File: src/rtl/hilo_mult_ctrl.sv
// HI/LO register file and issue controller for an external Booth multiplier.
// Accepts mult/multu/mthi/mtlo in IDLE; reads combinational, stalled while a multiply is in flight.
module hilo_mult_ctrl #(
    parameter int TIMEOUT_CYC = 24
) (
    input  logic        clk,
    input  logic        reset,
    input  logic        req,
    input  logic [1:0]  op,
    input  logic [31:0] rs_val,
    input  logic [31:0] rt_val,
    output logic        ack,
    output logic        busy,
    input  logic        rd_req,
    input  logic        rd_sel,
    output logic [31:0] rd_data,
    output logic        rd_stall,
    output logic        mul_start,
    output logic [33:0] mul_a,
    output logic [33:0] mul_b,
    input  logic [67:0] mul_s,
    input  logic        mul_endm,
    output logic [31:0] hi,
    output logic [31:0] lo,
    output logic        done,
    output logic        err
);

    localparam int CW = $clog2(TIMEOUT_CYC + 1);
    localparam logic [CW-1:0] LAST_WAIT = CW'(TIMEOUT_CYC - 1);

    typedef enum logic [1:0] {
        IDLE  = 2'd0,
        START = 2'd1,
        WAIT  = 2'd2
    } state_t;

    state_t      r_state;
    state_t      w_next;
    logic [CW-1:0] r_cnt;
    logic [33:0] r_a;
    logic [33:0] r_b;
    logic [31:0] r_hi;
    logic [31:0] r_lo;
    logic        r_err;
    logic        r_done;
    logic        w_commit;
    logic        w_timeout;
    logic [1:0]  w_ext_a;
    logic [1:0]  w_ext_b;
    logic        w_unused;

    // Product bits above 63 are never architecturally visible.
    assign w_unused = ^mul_s[67:64];

    always_ff @(posedge clk) begin
        if (reset) begin
            r_state <= IDLE;
        end else begin
            r_state <= w_next;
        end
    end

    always_comb begin
        w_next    = r_state;
        ack       = 1'b0;
        w_commit  = 1'b0;
        w_timeout = 1'b0;
        case (r_state)
            IDLE: begin
                ack = req;
                if (req && !op[1]) begin
                    w_next = START;
                end
            end
            START: begin
                w_next = WAIT;
            end
            WAIT: begin
                // A result arriving on the timeout cycle still wins.
                if (mul_endm) begin
                    w_commit = 1'b1;
                    w_next   = IDLE;
                end else if (r_cnt == LAST_WAIT) begin
                    w_timeout = 1'b1;
                    w_next    = IDLE;
                end
            end
            default: begin
                w_next = IDLE;
            end
        endcase
    end

    assign w_ext_a = op[0] ? 2'b00 : {2{rs_val[31]}};
    assign w_ext_b = op[0] ? 2'b00 : {2{rt_val[31]}};

    always_ff @(posedge clk) begin
        if (reset) begin
            r_cnt  <= '0;
            r_a    <= '0;
            r_b    <= '0;
            r_hi   <= '0;
            r_lo   <= '0;
            r_err  <= 1'b0;
            r_done <= 1'b0;
        end else begin
            r_done <= w_commit;
            r_cnt  <= (r_state == WAIT) ? r_cnt + 1'b1 : '0;
            if (ack && !op[1]) begin
                r_a <= {w_ext_a, rs_val};
                r_b <= {w_ext_b, rt_val};
            end
            if (ack && op == 2'b10) begin
                r_hi <= rs_val;
            end
            if (ack && op == 2'b11) begin
                r_lo <= rs_val;
            end
            if (w_commit) begin
                r_hi <= mul_s[63:32];
                r_lo <= mul_s[31:0];
            end
            if (w_timeout) begin
                r_err <= 1'b1;
            end
        end
    end

    assign busy      = (r_state != IDLE);
    assign mul_start = (r_state == START);
    assign mul_a     = r_a;
    assign mul_b     = r_b;
    assign hi        = r_hi;
    assign lo        = r_lo;
    assign err       = r_err;
    assign done      = r_done;
    assign rd_data   = rd_sel ? r_hi : r_lo;
    assign rd_stall  = rd_req & busy;

endmodule
File: config.mk
export PLATFORM = ihp-sg13g2
export DESIGN_NAME = hilo_mult_ctrl
export DESIGN_NICKNAME = d
export VERILOG_FILES = /design/src/rtl/hilo_mult_ctrl.sv
export SDC_FILE = /design/constraint.sdc
export NUM_CORES = 1
export LEC_CHECK = 0
export ABC_AREA = 1
export ABC_CLOCK_PERIOD_IN_PS = 1200
export BUFFER_PORTS_ARGS = -buffer_cell sg13g2_buf_4
export CORE_MARGIN = 22
export CORE_UTILIZATION = 45
export DETAILED_ROUTE_END_ITERATION = 8
export PLACE_DENSITY = 0.7
export SYNTH_ARGS = -nofsm -noshare
export SYNTH_HDL_FRONTEND = slang
export SYNTH_SLANG_ARGS = --single-unit
File: constraint.sdc
create_clock -name clk -period 1.2 [get_ports clk]
set_input_delay 0 -clock clk [delete_from_list [all_inputs] [get_ports clk]]
set_output_delay 0 -clock clk [all_outputs]
set_load 0.02 [all_outputs]
==> results by stage, run 1 <==
Status:
- The run finished, with violations left.
- The final reports fail on fanout limit.

Timing:
- The final cycle utilization of the critical path is between 90% and 100%.
- Based on the critical path, the design can be clocked at up to 0.882 GHz.
- Measured against its own limit, the worst slew margin works out to between 90% and 100%.
- Setup repair after global routing left no endpoint under its margin.
- Setup violations remaining at the end of the flow were counted as 0.
- The actual slew at the worst max-slew pin is 0.200 ns.
- The max-fanout violation count came to 1.
- The shortest clock period the worst path allows after layout is 1.13 ns.
- The number of max-slew violations in the final report is 0.
- The clock arrives with roughly 0.0052 ns of skew.
- The final count of hold timing violations came to 0.
- The final worst setup slack is ~0.067 ns.
- Setup total negative slack on the finished layout was measured at 0 ns.

Global route:
- The initial antenna violation count is 0.
- The first global-routing pass estimated between 60 and 70 mm of wire.
- The maximum number of pins on one net before global-route repair is 17.
- The total overflow left after global routing is 0.
- Global routing used less than 1% of the available Metal4 tracks.
- The global-route track usage on Metal3 is roughly 17%.
- The Metal2 track demand over resource is between 30% and 40%.
- The layer flagged by global routing as most heavily used is Metal2.
- The via count of the first global-routing pass was about 8900.
- For this run, the total global-route usage over all layers was measured as between 10% and 20%.

Layout:
- The count of antenna diodes in the layout is 0.
- The fill cell total of the finished layout is 1330.
- The post-route core utilization is 75.8%.
- The library cell used most frequently in the layout, excluding fill and tap cells, is sg13g2_buf_4.
- The fraction of final layout cells sized beyond drive strength 1 is between 20% and 30%.
- The non-filler instance count after layout is approximately 1700.
- In the layout the commonest cells are sg13g2_buf_4 (324), sg13g2_nand2_1 (268), sg13g2_inv_1 (150).
- The number of nets in the layout is roughly 1800.
- The layout overhead on the synthesized area is 65.5%.

Yosys:
- After technology mapping, the gate count stands at 1006.
- The sequential fraction of the synthesis area is between 40% and 50%.
- The mean post-synth cell area is around 14 um2.
- The post-synthesis simple-gate area fraction is 27.8%.
- For this run, the number of Yosys warnings is 1.
- In the synthesized netlist, mux cells make up 0% of the area.
- The fraction of synthesized cell area in xor and xnor cells is 0%.
- The number of different library cells used by synthesis comes to 20.
- The area fraction in compound gates after synthesis is a little over a tenth.
- The cell area that synthesis handed to floorplanning was 14100 um2.
- The main combinational cell family by area after synthesis is simple AND/OR/NAND/NOR gates.
- The number of flip-flops and latches in the synthesized netlist is around 140.

Min path:
- The startpoint of the lowest-slack hold path is op[1].
- The cell count of the worst hold path is 5.
- The worst hold path terminates at mul_a[10].
- The min-delay analysis places its worst path in the category input port to flop.

Setup path:
- The signal on the critical path passes through nor2_2, inv_4, nor2_2, a21oi_2, buf_4, buf_1, nor2_2, nor2_1.
- Setup slack on the worst reg-to-reg path comes out at around 0.067 ns.
- The dominant cell type by count on the critical path is sg13g2_nor2_2.
- The startpoint of the most critical register-to-register path is r_state[0].
- The depth of the worst register-to-register path is 8.
- At the worst endpoint, the required time is 1.45 ns.
- By startpoint and endpoint, the worst setup path is classified as flop to flop.
- The worst register-to-register path ends at lo[3].
- The worst setup path is launched from a flop.
- The worst-path maximum fanout is 8.
- The kind of capture point of the worst setup path is a flop.
- At the worst endpoint, the arrival time is around 1.4 ns.
- In this design, the stage delay of the slowest critical-path cell is around 0.21 ns.
- Among all stages on the critical path, the largest delay is contributed by sg13g2_dfrbpq_1.

Route:
- The count of nets left with antenna violations once routing finished came out at 0.
- The final wirelength is 44.3 mm.
- Before antenna repair, the detailed router went through 4 iterations.
- The violation count after the first detailed-routing iteration is around 390.
- Dividing the detail-routed wire length by the instance count gives around 26 um.
- In the routed design, unresolved DRC markers number 0.
- The number of vias in the routed layout is ~8600.
- The vias per cell is 5.07.

Clock tree:
- The clock latency on the worst-skew pair is about 0.37 ns.
- TritonCTS built the clock tree.
- The number of buffers on the longest clock path is 3.
- The cell sitting at the root of the clock tree is a sg13g2_buf_8.
- The count of clock tree sinks is approximately 140.
- The clock tree synthesis step divided the H-tree into 5 levels.
- The clock buffer count from CTS is between 40 and 50.
- The post-CTS clock slew at the launch and capture registers of the worst setup and hold paths is about 0.030 ns.

Die:
- The flow inserted 0 tap cells.
- The die outline height is between 200 and 250 um.
- The total area inside the core boundary comes to slightly above 30000 um2.
- The width of the die is approximately 220 um.
- The boundary pin count is 310.
- The die area is around 49000 um2.
- The total number of placement rows is 46.
- For this configuration, the core starts out at a cell density of about 46%.

Pwr:
- In this run, the clock network consumes between 30 and 40% of the power.
- The overall power consumption is between 10000 and 15000 uW.
- The combinational share of power is 14.3%.
- The analysis attributes to cell leakage a power of 0.700 uW.
- Of the total power, registers draw between 40% and 50%.
- The fraction of power spent switching nets is about a fifth.
- Across the VDD grid, the largest voltage drop is between 15000 and 20000 uV.
- The analysis attributes to net switching a power of a little under 3000 uW.
- The power density over cell area is about 620 nW/um2.
- Internal power comes to approximately 12000 uW.

Place:
- The wire-length estimate of the detail-placed layout is 32.1 mm.
- Including well taps, the total number of placed cells is around 1500.
- OpenSTA, run right after detailed placement, puts the worst setup slack at ~0.062 ns.
- At the end of routability-driven placement, the weighted congestion stood at 0.598.
- The count of buffers added on input and output ports is ~310.

Run:
- The reported max-cap violation count is 0.
-- per-stage QoR --
stage,instance area [um2],hold slack [ns]
3_3_place_gp,19500,0.183
3_5_place_dp,19500,0.183
2_1_floorplan,15100,0.0965
6_report,23300,0.0349
5_1_grt,23300,0.0378
4_1_cts,23200,0.0437
-- timing repair --
item | CTS | global route
hold buffers | 131 | 0
endpoints found under the setup margin | 0 | 32
setup buffers | 0 | 3
hold endpoints to repair | 134 | 0
resized for setup | 0 | 7
-- Yosys cell counts --
cell type / instances / area share, %
sg13g2_a21oi_2: 2 / 0.21
sg13g2_nand3b_1: 1 / 0.090
sg13g2_buf_8: 24 / 4.0
sg13g2_nor2b_1: 1 / 0.064
sg13g2_tiehi: 1 / 0.052
sg13g2_buf_2: 8 / 0.52
sg13g2_o21ai_1: 95 / 6.1
sg13g2_buf_4: 18 / 1.9
sg13g2_nor3_2: 1 / 0.12
sg13g2_dfrbpq_1: 139 / 48
sg13g2_nand2_1: 269 / 14
sg13g2_inv_1: 139 / 5.4
sg13g2_inv_2: 2 / 0.10
sg13g2_buf_1: 21 / 1.1
sg13g2_nor2_2: 62 / 4.8
sg13g2_nand3_1: 68 / 4.4
sg13g2_inv_4: 1 / 0.077
sg13g2_nor3_1: 6 / 0.39
sg13g2_a21oi_1: 68 / 4.4
sg13g2_nor2_1: 80 / 4.1
-- power by group through the flow --
stage                     sequential, uW  clock (uW)  combinational, uW
after floorplan                     6940           0                701
after global placement              6800           0               1710
after detailed placement            6810           0               1730
after CTS                           6760        5750               2020
after global routing                6790        6000               2240
final                               6770        5710               2080
-- flip-flops by register name (all words and copies together) (netlist names) --
register	count
err	1
r_state	2
hi	32
mul_b	33
r_cnt	5
done	1
lo	32
mul_a	33
-- worst max-delay path, delay by kind of cell, from the launching register on --
family / cells / cell delay (ns)
buf+inv: 3 / 0.31
compound gates: 1 / 0.09
simple gates: 4 / 0.41
flops: 1 / 0.21
-- cell type report --
cell class,count,area [um2],area share [%]
tie cells,139,1010,4.33
clock inverters,11,59.9,0.257
inverters,142,782,3.36
flip-flops and latches,139,6810,29.2
repair buffers,563,7690,33.0
multi-input cells,653,5430,23.3
clock buffers,49,1500,6.46
-- routing by layer --
layer	wire length (um)	part of all wire, %
Metal4	2320	5.2
Metal3	18100	41
Metal2	23900	54
Metal5	0	0
-- cell families after synthesis --
logic type | after synthesis
simple gates | 488
compound gates | 165
buf+inv | 213
flops | 139
other cells | 1
-- worst max path at each step --
stage / startpoint / endpoint / slack [ns] / depth (start not counted)
floorplan: r_state[0] / hi[10] / 0.22 / 7
global placement: r_state[0] / lo[13] / 0.09 / 7
detailed placement: r_state[0] / lo[11] / 0.06 / 7
CTS: r_state[0] / lo[11] / 0.05 / 7
global route: r_state[0] / hi[26] / 0.001 / 7
finish: r_state[0] / lo[3] / 0.07 / 8
Note: power is estimated with default switching activity, not from simulation.
==> run 2: changes to the inputs <==
--- a/config.mk
+++ b/config.mk
@@ -8,10 +8,12 @@
 export ABC_AREA = 1
 export ABC_CLOCK_PERIOD_IN_PS = 1200
 export BUFFER_PORTS_ARGS = -buffer_cell sg13g2_buf_4
+export CELL_PAD_IN_SITES_DETAIL_PLACEMENT = 1
+export CELL_PAD_IN_SITES_GLOBAL_PLACEMENT = 1
 export CORE_MARGIN = 22
-export CORE_UTILIZATION = 45
+export CORE_UTILIZATION = 38
 export DETAILED_ROUTE_END_ITERATION = 8
-export PLACE_DENSITY = 0.7
+export PLACE_DENSITY = 0.78
 export SYNTH_ARGS = -nofsm -noshare
 export SYNTH_HDL_FRONTEND = slang
 export SYNTH_SLANG_ARGS = --single-unit
==> run 2 against run 1 <==
- the run still ends with fanout limit unresolved
- sequential share of layout area decreased by 0.16 points
- critical path depth decreased by 1
- sequential power about the same
- final cell count increased by 0.29%
- clock skew increased by 0.0028 ns
- wire length increased by 15%
- combinational power increased by 3%
- fmax decreased by 1.7%
- sequential cell count unchanged
- critical path type unchanged
- largest cell class unchanged
==> results by stage, run 2 (synthesis results as in run 1) <==
Route:
- The remaining number of nets flagged by the antenna check after routing came to 0 (unchanged).
- The vias per cell is 5.28 (+4.1%).
- The average wire length per cell after detail routing is 30.1 um (+15%).
- The final wirelength came to 51.1 mm (+15%).
- The violation count after the first detailed-routing iteration is 486 (+26%).
- The DRC violations left is 0 (unchanged).
- The number of vias in the routed layout came to 8973 (+4.4%).
- The number of iterations in the first detailed-routing pass was 4 (unchanged).

Place:
- The number of placed instances, taps included is 1500 (-0.13%).
- The count of input and output buffers is 305 (unchanged).
- The half-perimeter wire length after placement came to 34.6 mm (+7.9%).
- The final weighted congestion in routability-driven placement is 0.580 (-3.0%).

Pwr:
- The reported leakage power is 0.837 uW (+20%).
- The reported net switching power is 3100 uW (+7.3%).
- The combinational share of power is 14.5% (+0.2 points).
- The fraction of power spent switching nets is 21.0% (+1.1 points).
- The worst-case vdd ir drop came to 15600 uV (-4.0%).
- The portion of total power attributed to sequential cells is 45.9% (-0.6 points).
- The power density over cell area is 631 nW/um2 (+0.98%).
- The clock network fraction of total power came to 39.6% (+0.4 points).
- The cell-internal power was 11700 uW (+0.19%).

Layout:
- Relative to the synthesized area, the layout overhead comes to 66.5%.
- The fraction of final layout cells sized beyond drive strength 1 is 28.9% (+1.4 points).
- The most frequent standard cell in the layout excluding fill and tap cells is sg13g2_buf_4.
- The fill cell total of the finished layout came to 2463 (+85%).
- The non-filler instance count after layout was 1701 (+0.29%).
- The count of antenna diodes in the layout is 0 (unchanged).
- The top cell types in the final layout, fill and taps aside, are sg13g2_buf_4 (324), sg13g2_nand2_1 (268), sg13g2_inv_1 (150).
- The number of nets in the layout is 1832 (+0.27%).

Timing:
- The highest clock rate is 0.867 GHz (-1.7%).
- The final count of hold timing violations is 0 (unchanged).
- The tightest slew margin relative to the limit came to 91.4% (-0.68 points).
- The number of setup violations in the final report is 0 (unchanged).
- The max-fanout violation count is 1 (unchanged).
- The smallest hold slack is 0.0531 ns (+0.0181 ns).
- The shortest clock period the worst path allows after layout came to 1.15 ns (+0.0200 ns).
- Setup repair after global routing left no endpoint under its margin.
- The actual slew at the worst max-slew pin is 0.217 ns (+0.0171 ns).
- The final cycle utilization of the critical path is 96.1% (+1.7 points).
- The number of max-slew violations in the final report is 0 (unchanged).
- The setup skew after layout is 0.00806 ns (+0.00282 ns).

Global route:
- The maximum number of pins on one net before global-route repair is 17 (unchanged).
- The overall overflow remaining after global route was 0 (unchanged).
- The first-pass GRT wire length is 74.4 mm (+14%).
- The via count of the first global-routing pass is 9418 (+6.3%).
- The initial antenna violation count was 0 (unchanged).
- The total global-route track usage came to 12.0% (-0.017 points).

Die:
- The number of well taps was 0 (unchanged).
- The die outline height came to 236 um (+7.1%).
- The boundary pin count came to 310 (unchanged).
- The initial cell density of the core is 38.8% (-7.0 points).
- The core region area is 36300 um2 (+18%).
- The width of the die came to 236 um (+7.1%).
- The die area was 55900 um2 (+15%).
- The total number of placement rows is 50 (+8.7%).

Clock tree:
- The count of clock tree sinks is 139 (unchanged).
- The clock latency on the worst-skew pair was 0.38 ns (about the same).
- The number of buffers on the longest clock path is 3 (unchanged).
- Clock tree synthesis selected as its root buffer the cell sg13g2_buf_8.
- TritonCTS built the clock tree.
- The clock buffer count from CTS is 49 (unchanged).
- The number of levels in the clock H-tree is 5 (unchanged).
- The post-CTS clock slew at the launch and capture registers of the worst setup and hold paths is 0.03 ns (about the same).

Setup path:
- STA classifies the critical path endpoint as a flop.
- The worst-path maximum fanout is 8 (unchanged).
- The type of the worst setup path is flop to flop.
- The worst endpoint data arrival time came to 1.39 ns (about the same).
- The slack of the worst reg-to-reg path is 0.05 ns (-0.02 ns).
- The signal on the critical path passes through nor2_2, nand2_1, buf_4, buf_8, buf_1, o21ai_1, a21oi_1.
- STA classifies the critical path startpoint as a flop.
- The standard cell with the maximum stage delay on the critical path is sg13g2_dfrbpq_2.
- The worst path required time was 1.44 ns (about the same).
- The maximum cell stage delay along the critical path is 0.21 ns (about the same).

Status:
- The flow ran to the end, but the final reports show violations.
- The final reports fail on fanout limit.

Run:
- The reported max-cap violation count is 0 (unchanged).

Min path:
- The path class of the tightest hold or removal check is input port to flop.
-- run 2: area by class of cell --
cell class	instances	area, um2	share of cell area, %
clock inverters	11	59.9	0.256
multi-input cells	653	5430	23.2
tie cells	139	1010	4.31
inverters	142	782	3.34
flip-flops and latches	139	6810	29.1
clock buffers	49	1500	6.42
repair buffers	568	7830	33.4
-- run 2: final timing paths --
check,cells after the start,start,end
worst max-delay path,7,r_state[0],mul_b[0]
worst min-delay path,6,req,hi[1]
worst max register to register,7,r_state[0],mul_b[0]
worst min register to register,1,r_cnt[0],r_cnt[0]
-- run 2: metrics by stage --
stage	setup WS (ns)	power, uW	area, um2	setup TNS [ns]	utilization, %
detailed placement	-0.00637	8590	19600	-0.00880	54.0
CTS	0.00124	14600	23300	0	64.3
floorplan	0.216	7640	15100	0	-
global placement	0.0753	8540	19600	0	54.0
global route	0.00144	15200	23400	0	64.6
finish	0.0466	14800	23400	0	64.6
-- run 2: critical path, delay by kind of cell (launching register included) --
family,cells,cell delay [ns]
buf+inv,3,0.35
compound gates,2,0.26
simple gates,2,0.21
flops,1,0.21
-- run 2: timing repair --
action / in CTS / in global routing
setup buffers: 2 / 8
hold buffers: 131 / 0
resized for setup: 0 / 16
cloned: 0 / 0
endpoints found under the setup margin: 2 / 72
pin swaps: 1 / 5
hold endpoints to repair: 134 / 0
-- run 2: metal layers --
metal	share of wire, %	wire (um)	global-route usage [%]	vias up
Metal5	0	0	0	-
Metal4	4.1	2120	0.699	0
Metal2	58	29600	33.1	4277
Metal3	38	19400	16.2	232
Metal1	-	-	-	4464
-- run 2: power groups by stage --
stage                     clock, uW  sequential (uW)  combinational (uW)
after global routing           6110             6800                2310
after CTS                      5800             6770                2070
after detailed placement          0             6820                1770
final                          5850             6780                2150
after floorplan                   0             6940                 701
after global placement            0             6810                1740
==> run 3: changes to the inputs <==
==> config.mk (replaced) <==
export PLATFORM = ihp-sg13g2
export DESIGN_NAME = hilo_mult_ctrl
export DESIGN_NICKNAME = d
export VERILOG_FILES = /design/src/rtl/hilo_mult_ctrl.sv
export SDC_FILE = /design/constraint.sdc
export NUM_CORES = 1
export LEC_CHECK = 0
export ABC_CLOCK_PERIOD_IN_PS = 1340
export BUFFER_PORTS_ARGS = -buffer_cell sg13g2_buf_4
export CELL_PAD_IN_SITES_DETAIL_PLACEMENT = 1
export CELL_PAD_IN_SITES_GLOBAL_PLACEMENT = 1
export CORE_MARGIN = 22
export CORE_UTILIZATION = 42
export DETAILED_ROUTE_END_ITERATION = 8
export PLACE_DENSITY = 0.85
export SYNTH_ARGS = -nofsm -noshare
export SYNTH_HDL_FRONTEND = slang
export SYNTH_SLANG_ARGS = --single-unit
==> constraint.sdc (replaced) <==
create_clock -name clk -period 1.34 [get_ports clk]
set_input_delay 0 -clock clk [delete_from_list [all_inputs] [get_ports clk]]
set_output_delay 0 -clock clk [all_outputs]
set_load 0.02 [all_outputs]
==> run 3 against run 2 <==
- the flow finishes with violations (fanout limit, setup timing)
- via count fell by 1.8%
- area after synthesis fell by 9.3%
- clock-buffer cell count did not move
- setup slack got worse by 0.12 ns
- combinational power fell by 24%
- clock power fell by 7.5%
- first-iteration DRC count rose by 74%
- sequential power fell by 12%
- critical endpoint is now lo[8]
- largest cell class unchanged
==> results by stage, run 3 <==
Yosys:
- The post-synthesis instance total came to 724 (-28%).
- The total number of yosys warnings is 1 (unchanged).
- Summed over all instances, the cell type with the most area after synthesis is sg13g2_dfrbpq_1.
- Yosys attributes the largest share of cell area to sg13g2_dfrbpq_1 (53%), sg13g2_mux2_1 (14%), sg13g2_nand2_1 (11%).
- The share of the synthesized area in the top cell type was 53.3% (+5.0 points).
- The commonest cells after synthesis are sg13g2_nand2_1 (195), sg13g2_dfrbpq_1 (139), sg13g2_a21oi_1 (132), sg13g2_mux2_1 (96), sg13g2_nand2b_1 (67).
- The most instantiated flip-flop cell in the synthesis netlist is sg13g2_dfrbpq_1.
- The area of the mapped netlist is 12800 um2 (-9.3%).
- The number of flip-flops and latches in the synthesized netlist is 139 (unchanged).
- The most numerous cell in the Yosys netlist is sg13g2_nand2_1.
- The mean post-synth cell area is 17.6 um2 (+26%).
- The sequential fraction of the synthesis area was 53.3% (+5.0 points).
- The distinct cell type count after synthesis came to 23 (+15%).

Timing:
- The final cycle utilization of the critical path is 105% (+9.1 points).
- The tightest slew margin relative to the limit came to 88.7% (-2.7 points).
- The final worst setup slack is -0.0704 ns (-0.117 ns).
- The setup skew after layout is 0.00968 ns (+0.00162 ns).
- The highest clock rate came to 0.709 GHz (-18%).
- The max-fanout violation count is 1 (unchanged).
- The number of setup violations in the final report is 5 (+5).
- The actual slew at the worst max-slew pin came to 0.284 ns (+0.0671 ns).
- The number of max-slew violations in the final report came to 0 (unchanged).
- The final count of hold timing violations was 0 (unchanged).
- The shortest clock period the worst path allows after layout is 1.41 ns (+0.257 ns).

Die:
- The width of the die is 218 um (-7.7%).
- The die outline height came to 218 um (-7.7%).
- The initial cell density of the core is 43.1% (+4.3 points).
- The number of well taps came to 0 (unchanged).
- The total number of placement rows came to 45 (-10%).
- The boundary pin count is 310 (unchanged).
- The core region area came to 29600 um2 (-18%).
- The die area is 47700 um2 (-15%).

Clock tree:
- The clock buffer count from CTS is 49 (unchanged).
- The number of buffers on the longest clock path is 3 (unchanged).
- The count of clock tree sinks is 139 (unchanged).
- The root buffer cell is sg13g2_buf_8.
- The number of levels in the clock H-tree came to 5 (unchanged).
- The post-CTS clock slew at the launch and capture registers of the worst setup and hold paths came to 0.03 ns (about the same).
- The clock latency on the worst-skew pair came to 0.38 ns (about the same).
- The CTS tree is done.

Route:
- The DRC violations left came to 0 (unchanged).
- The final wirelength is 59.8 mm (+17%).
- The average wire length per cell after detail routing is 42.7 um (+42%).
- The remaining number of nets flagged by the antenna check after routing is 0 (unchanged).
- The number of iterations in the first detailed-routing pass is 4 (unchanged).
- The violation count after the first detailed-routing iteration is 844 (+74%).
- The vias per cell is 6.28 (+19%).
- The number of vias in the routed layout is 8813 (-1.8%).

Pwr:
- The portion of total power attributed to sequential cells is 45.7% (-0.2 points).
- The combinational share of power was 12.6% (-1.9 points).
- The worst-case vdd ir drop is 9020 uV (-42%).
- The cell-internal power was 10300 uW (-12%).
- The clock network fraction of total power came to 41.7% (+2.1 points).
- The reported net switching power is 2720 uW (-12%).
- The fraction of power spent switching nets was 21.0% (about the same).
- The reported leakage power is 0.523 uW (-38%).
- The power density over cell area came to 584 nW/um2 (-7.4%).

Global route:
- The via count of the first global-routing pass was 8607 (-8.6%).
- The total global-route track usage came to 15.0% (+3.0 points).
- The first-pass GRT wire length is 77.2 mm (+3.7%).
- The overall overflow remaining after global route is 0 (unchanged).
- The maximum number of pins on one net before global-route repair is 17 (unchanged).
- The initial antenna violation count is 1 (+1).

Layout:
- The layout overhead on the synthesized area is 74.2%.
- The fill cell total of the finished layout came to 1758 (-29%).
- The fraction of final layout cells sized beyond drive strength 1 is 28.1% (-0.78 points).
- The area used by multi-input combinational logic came to 5300 um2 (-2.5%).
- The non-filler instance count after layout is 1403 (-18%).
- Leaving out fill and tap cells, the most frequent cell in the layout is sg13g2_buf_4.
- The count of antenna diodes in the layout was 0 (unchanged).
- The library cells used most frequently in the layout, excluding fill and tap cells, are sg13g2_buf_4 (312), sg13g2_nand2_1 (194), sg13g2_dfrbpq_1 (139), sg13g2_tiehi (139).
- The area of all sequential standard cells is 6810 um2 (about the same).
- The number of nets in the layout is 1534 (-16%).

Place:
- The number of placed instances, taps included is 1201 (-20%).
- The final weighted congestion in routability-driven placement is 0.609 (+4.9%).
- The post-placement worst setup slack came to 0.0683 ns (+0.0747 ns).
- The count of input and output buffers was 305 (unchanged).
- The half-perimeter wire length after placement is 31.4 mm (-9.2%).

Status:
- The checks that failed: fanout limit, setup timing.
- The flow ran to the end, but the final reports show violations.

Min path:
- The worst hold path endpoint is mul_a[19].
- The tightest min-delay check is of the input port to flop type.
- The cell count of the worst hold path was 5 (-1).
- The startpoint of the lowest-slack hold path is op[1].

Setup path:
- The type of the worst setup path is flop to flop.
- The slack of the worst reg-to-reg path is -0.07 ns (-0.12 ns).
- The end of the worst register-to-register path is lo[8].
- The worst path required time was 1.57 ns (+0.13 ns).
- The depth of the worst register-to-register path came to 6 (-1).
- The startpoint identified for the worst register-to-register timing path is r_state[1].
- The worst setup path is captured at a flop.
- The worst-path maximum fanout was 7 (-1).
- The worst setup path is launched from a flop.
- The worst endpoint data arrival time is 1.64 ns (+0.25 ns).

Run:
- The reported max-cap violation count is 0 (unchanged).
## run 3: cell types whose count changed after synthesis, moves of 64 or more
cell,change
sg13g2_a21oi_1,+64
sg13g2_inv_1,-137
sg13g2_mux2_1,+96
sg13g2_nand2_1,-74
sg13g2_nand2b_1,+67
sg13g2_nand3_1,-67
sg13g2_nor2_1,-70
sg13g2_o21ai_1,-93
## run 3: cell families (layout without fill, tap and decap cells)
logic type | Yosys count | count (layout) | synth area share (%)
simple gates | 288 | 288 | 17.8
mux | 96 | 96 | 13.6
other cells | 1 | 139 | 0.0569
compound gates | 134 | 134 | 9.52
buf+inv | 62 | 603 | 5.20
xor+xnor | 4 | 4 | 0.455
flops | 139 | 139 | 53.3
## run 3: timing repair
item,4_1_cts,5_1_grt
hold buffers,131,0
hold endpoints to repair,134,0
gates resized for setup,0,17
endpoints found under the setup margin,0,107
setup buffers,0,11
## run 3: worst max-delay path by stage
stage                     depth (start not counted)        from         to  slack (ns)
after floorplan                                   8  r_state[1]  mul_b[25]        0.36
after global placement                            6  r_state[1]     hi[23]        0.12
after detailed placement                          6  r_state[1]     hi[19]        0.07
after CTS                                         6  r_state[1]     hi[19]        0.01
after global routing                              6  r_state[1]      lo[8]       -0.13
final                                             6  r_state[1]      lo[8]       -0.07
## run 3: layout make-up
type	count	share of cell area, %
multi-input combinational	522	23.8
tie	139	4.54
inverter	2	0.0490
sequential	139	30.6
clock buffer	49	6.76
timing repair buffer	541	33.9
clock inverter	11	0.269
## run 3: stage by stage
step	instance area (um2)	hold slack, ns	total power [uW]	utilization (%)	TNS, ns
finish	22200	0.0362	13000	75.0	-0.134
global route	22200	0.0182	13300	75.0	-1.20
CTS	22100	0.0124	12600	74.5	0
detailed placement	18400	0.169	7170	62.0	0
global placement	18400	0.163	7150	62.0	0
floorplan	13800	0.0839	6510	-	0
## run 3: metal layers
layer   GRT usage (%)  routed length [um]
Metal2           42.3               32400
Metal3           19.3               21600
Metal4           1.36                5830
Metal5              0                  21
## run 3: power by group through the flow
stage / sequential, uW / clock [uW] / combinational (uW)
2_1_floorplan: 6030 / 0 / 483
3_3_place_gp: 5960 / 0 / 1190
3_5_place_dp: 5960 / 0 / 1210
4_1_cts: 5920 / 5160 / 1480
5_1_grt: 5940 / 5580 / 1730
6_report: 5940 / 5410 / 1640
## run 3: critical path: stages, from the launching register on
cell and delay, ns:
sg13g2_dfrbpq_1 0.22, sg13g2_nand3b_1 0.18, sg13g2_o21ai_1 0.25, sg13g2_buf_4 0.20
sg13g2_buf_1 0.14, sg13g2_nand2_1 0.11, sg13g2_a21oi_1 0.16
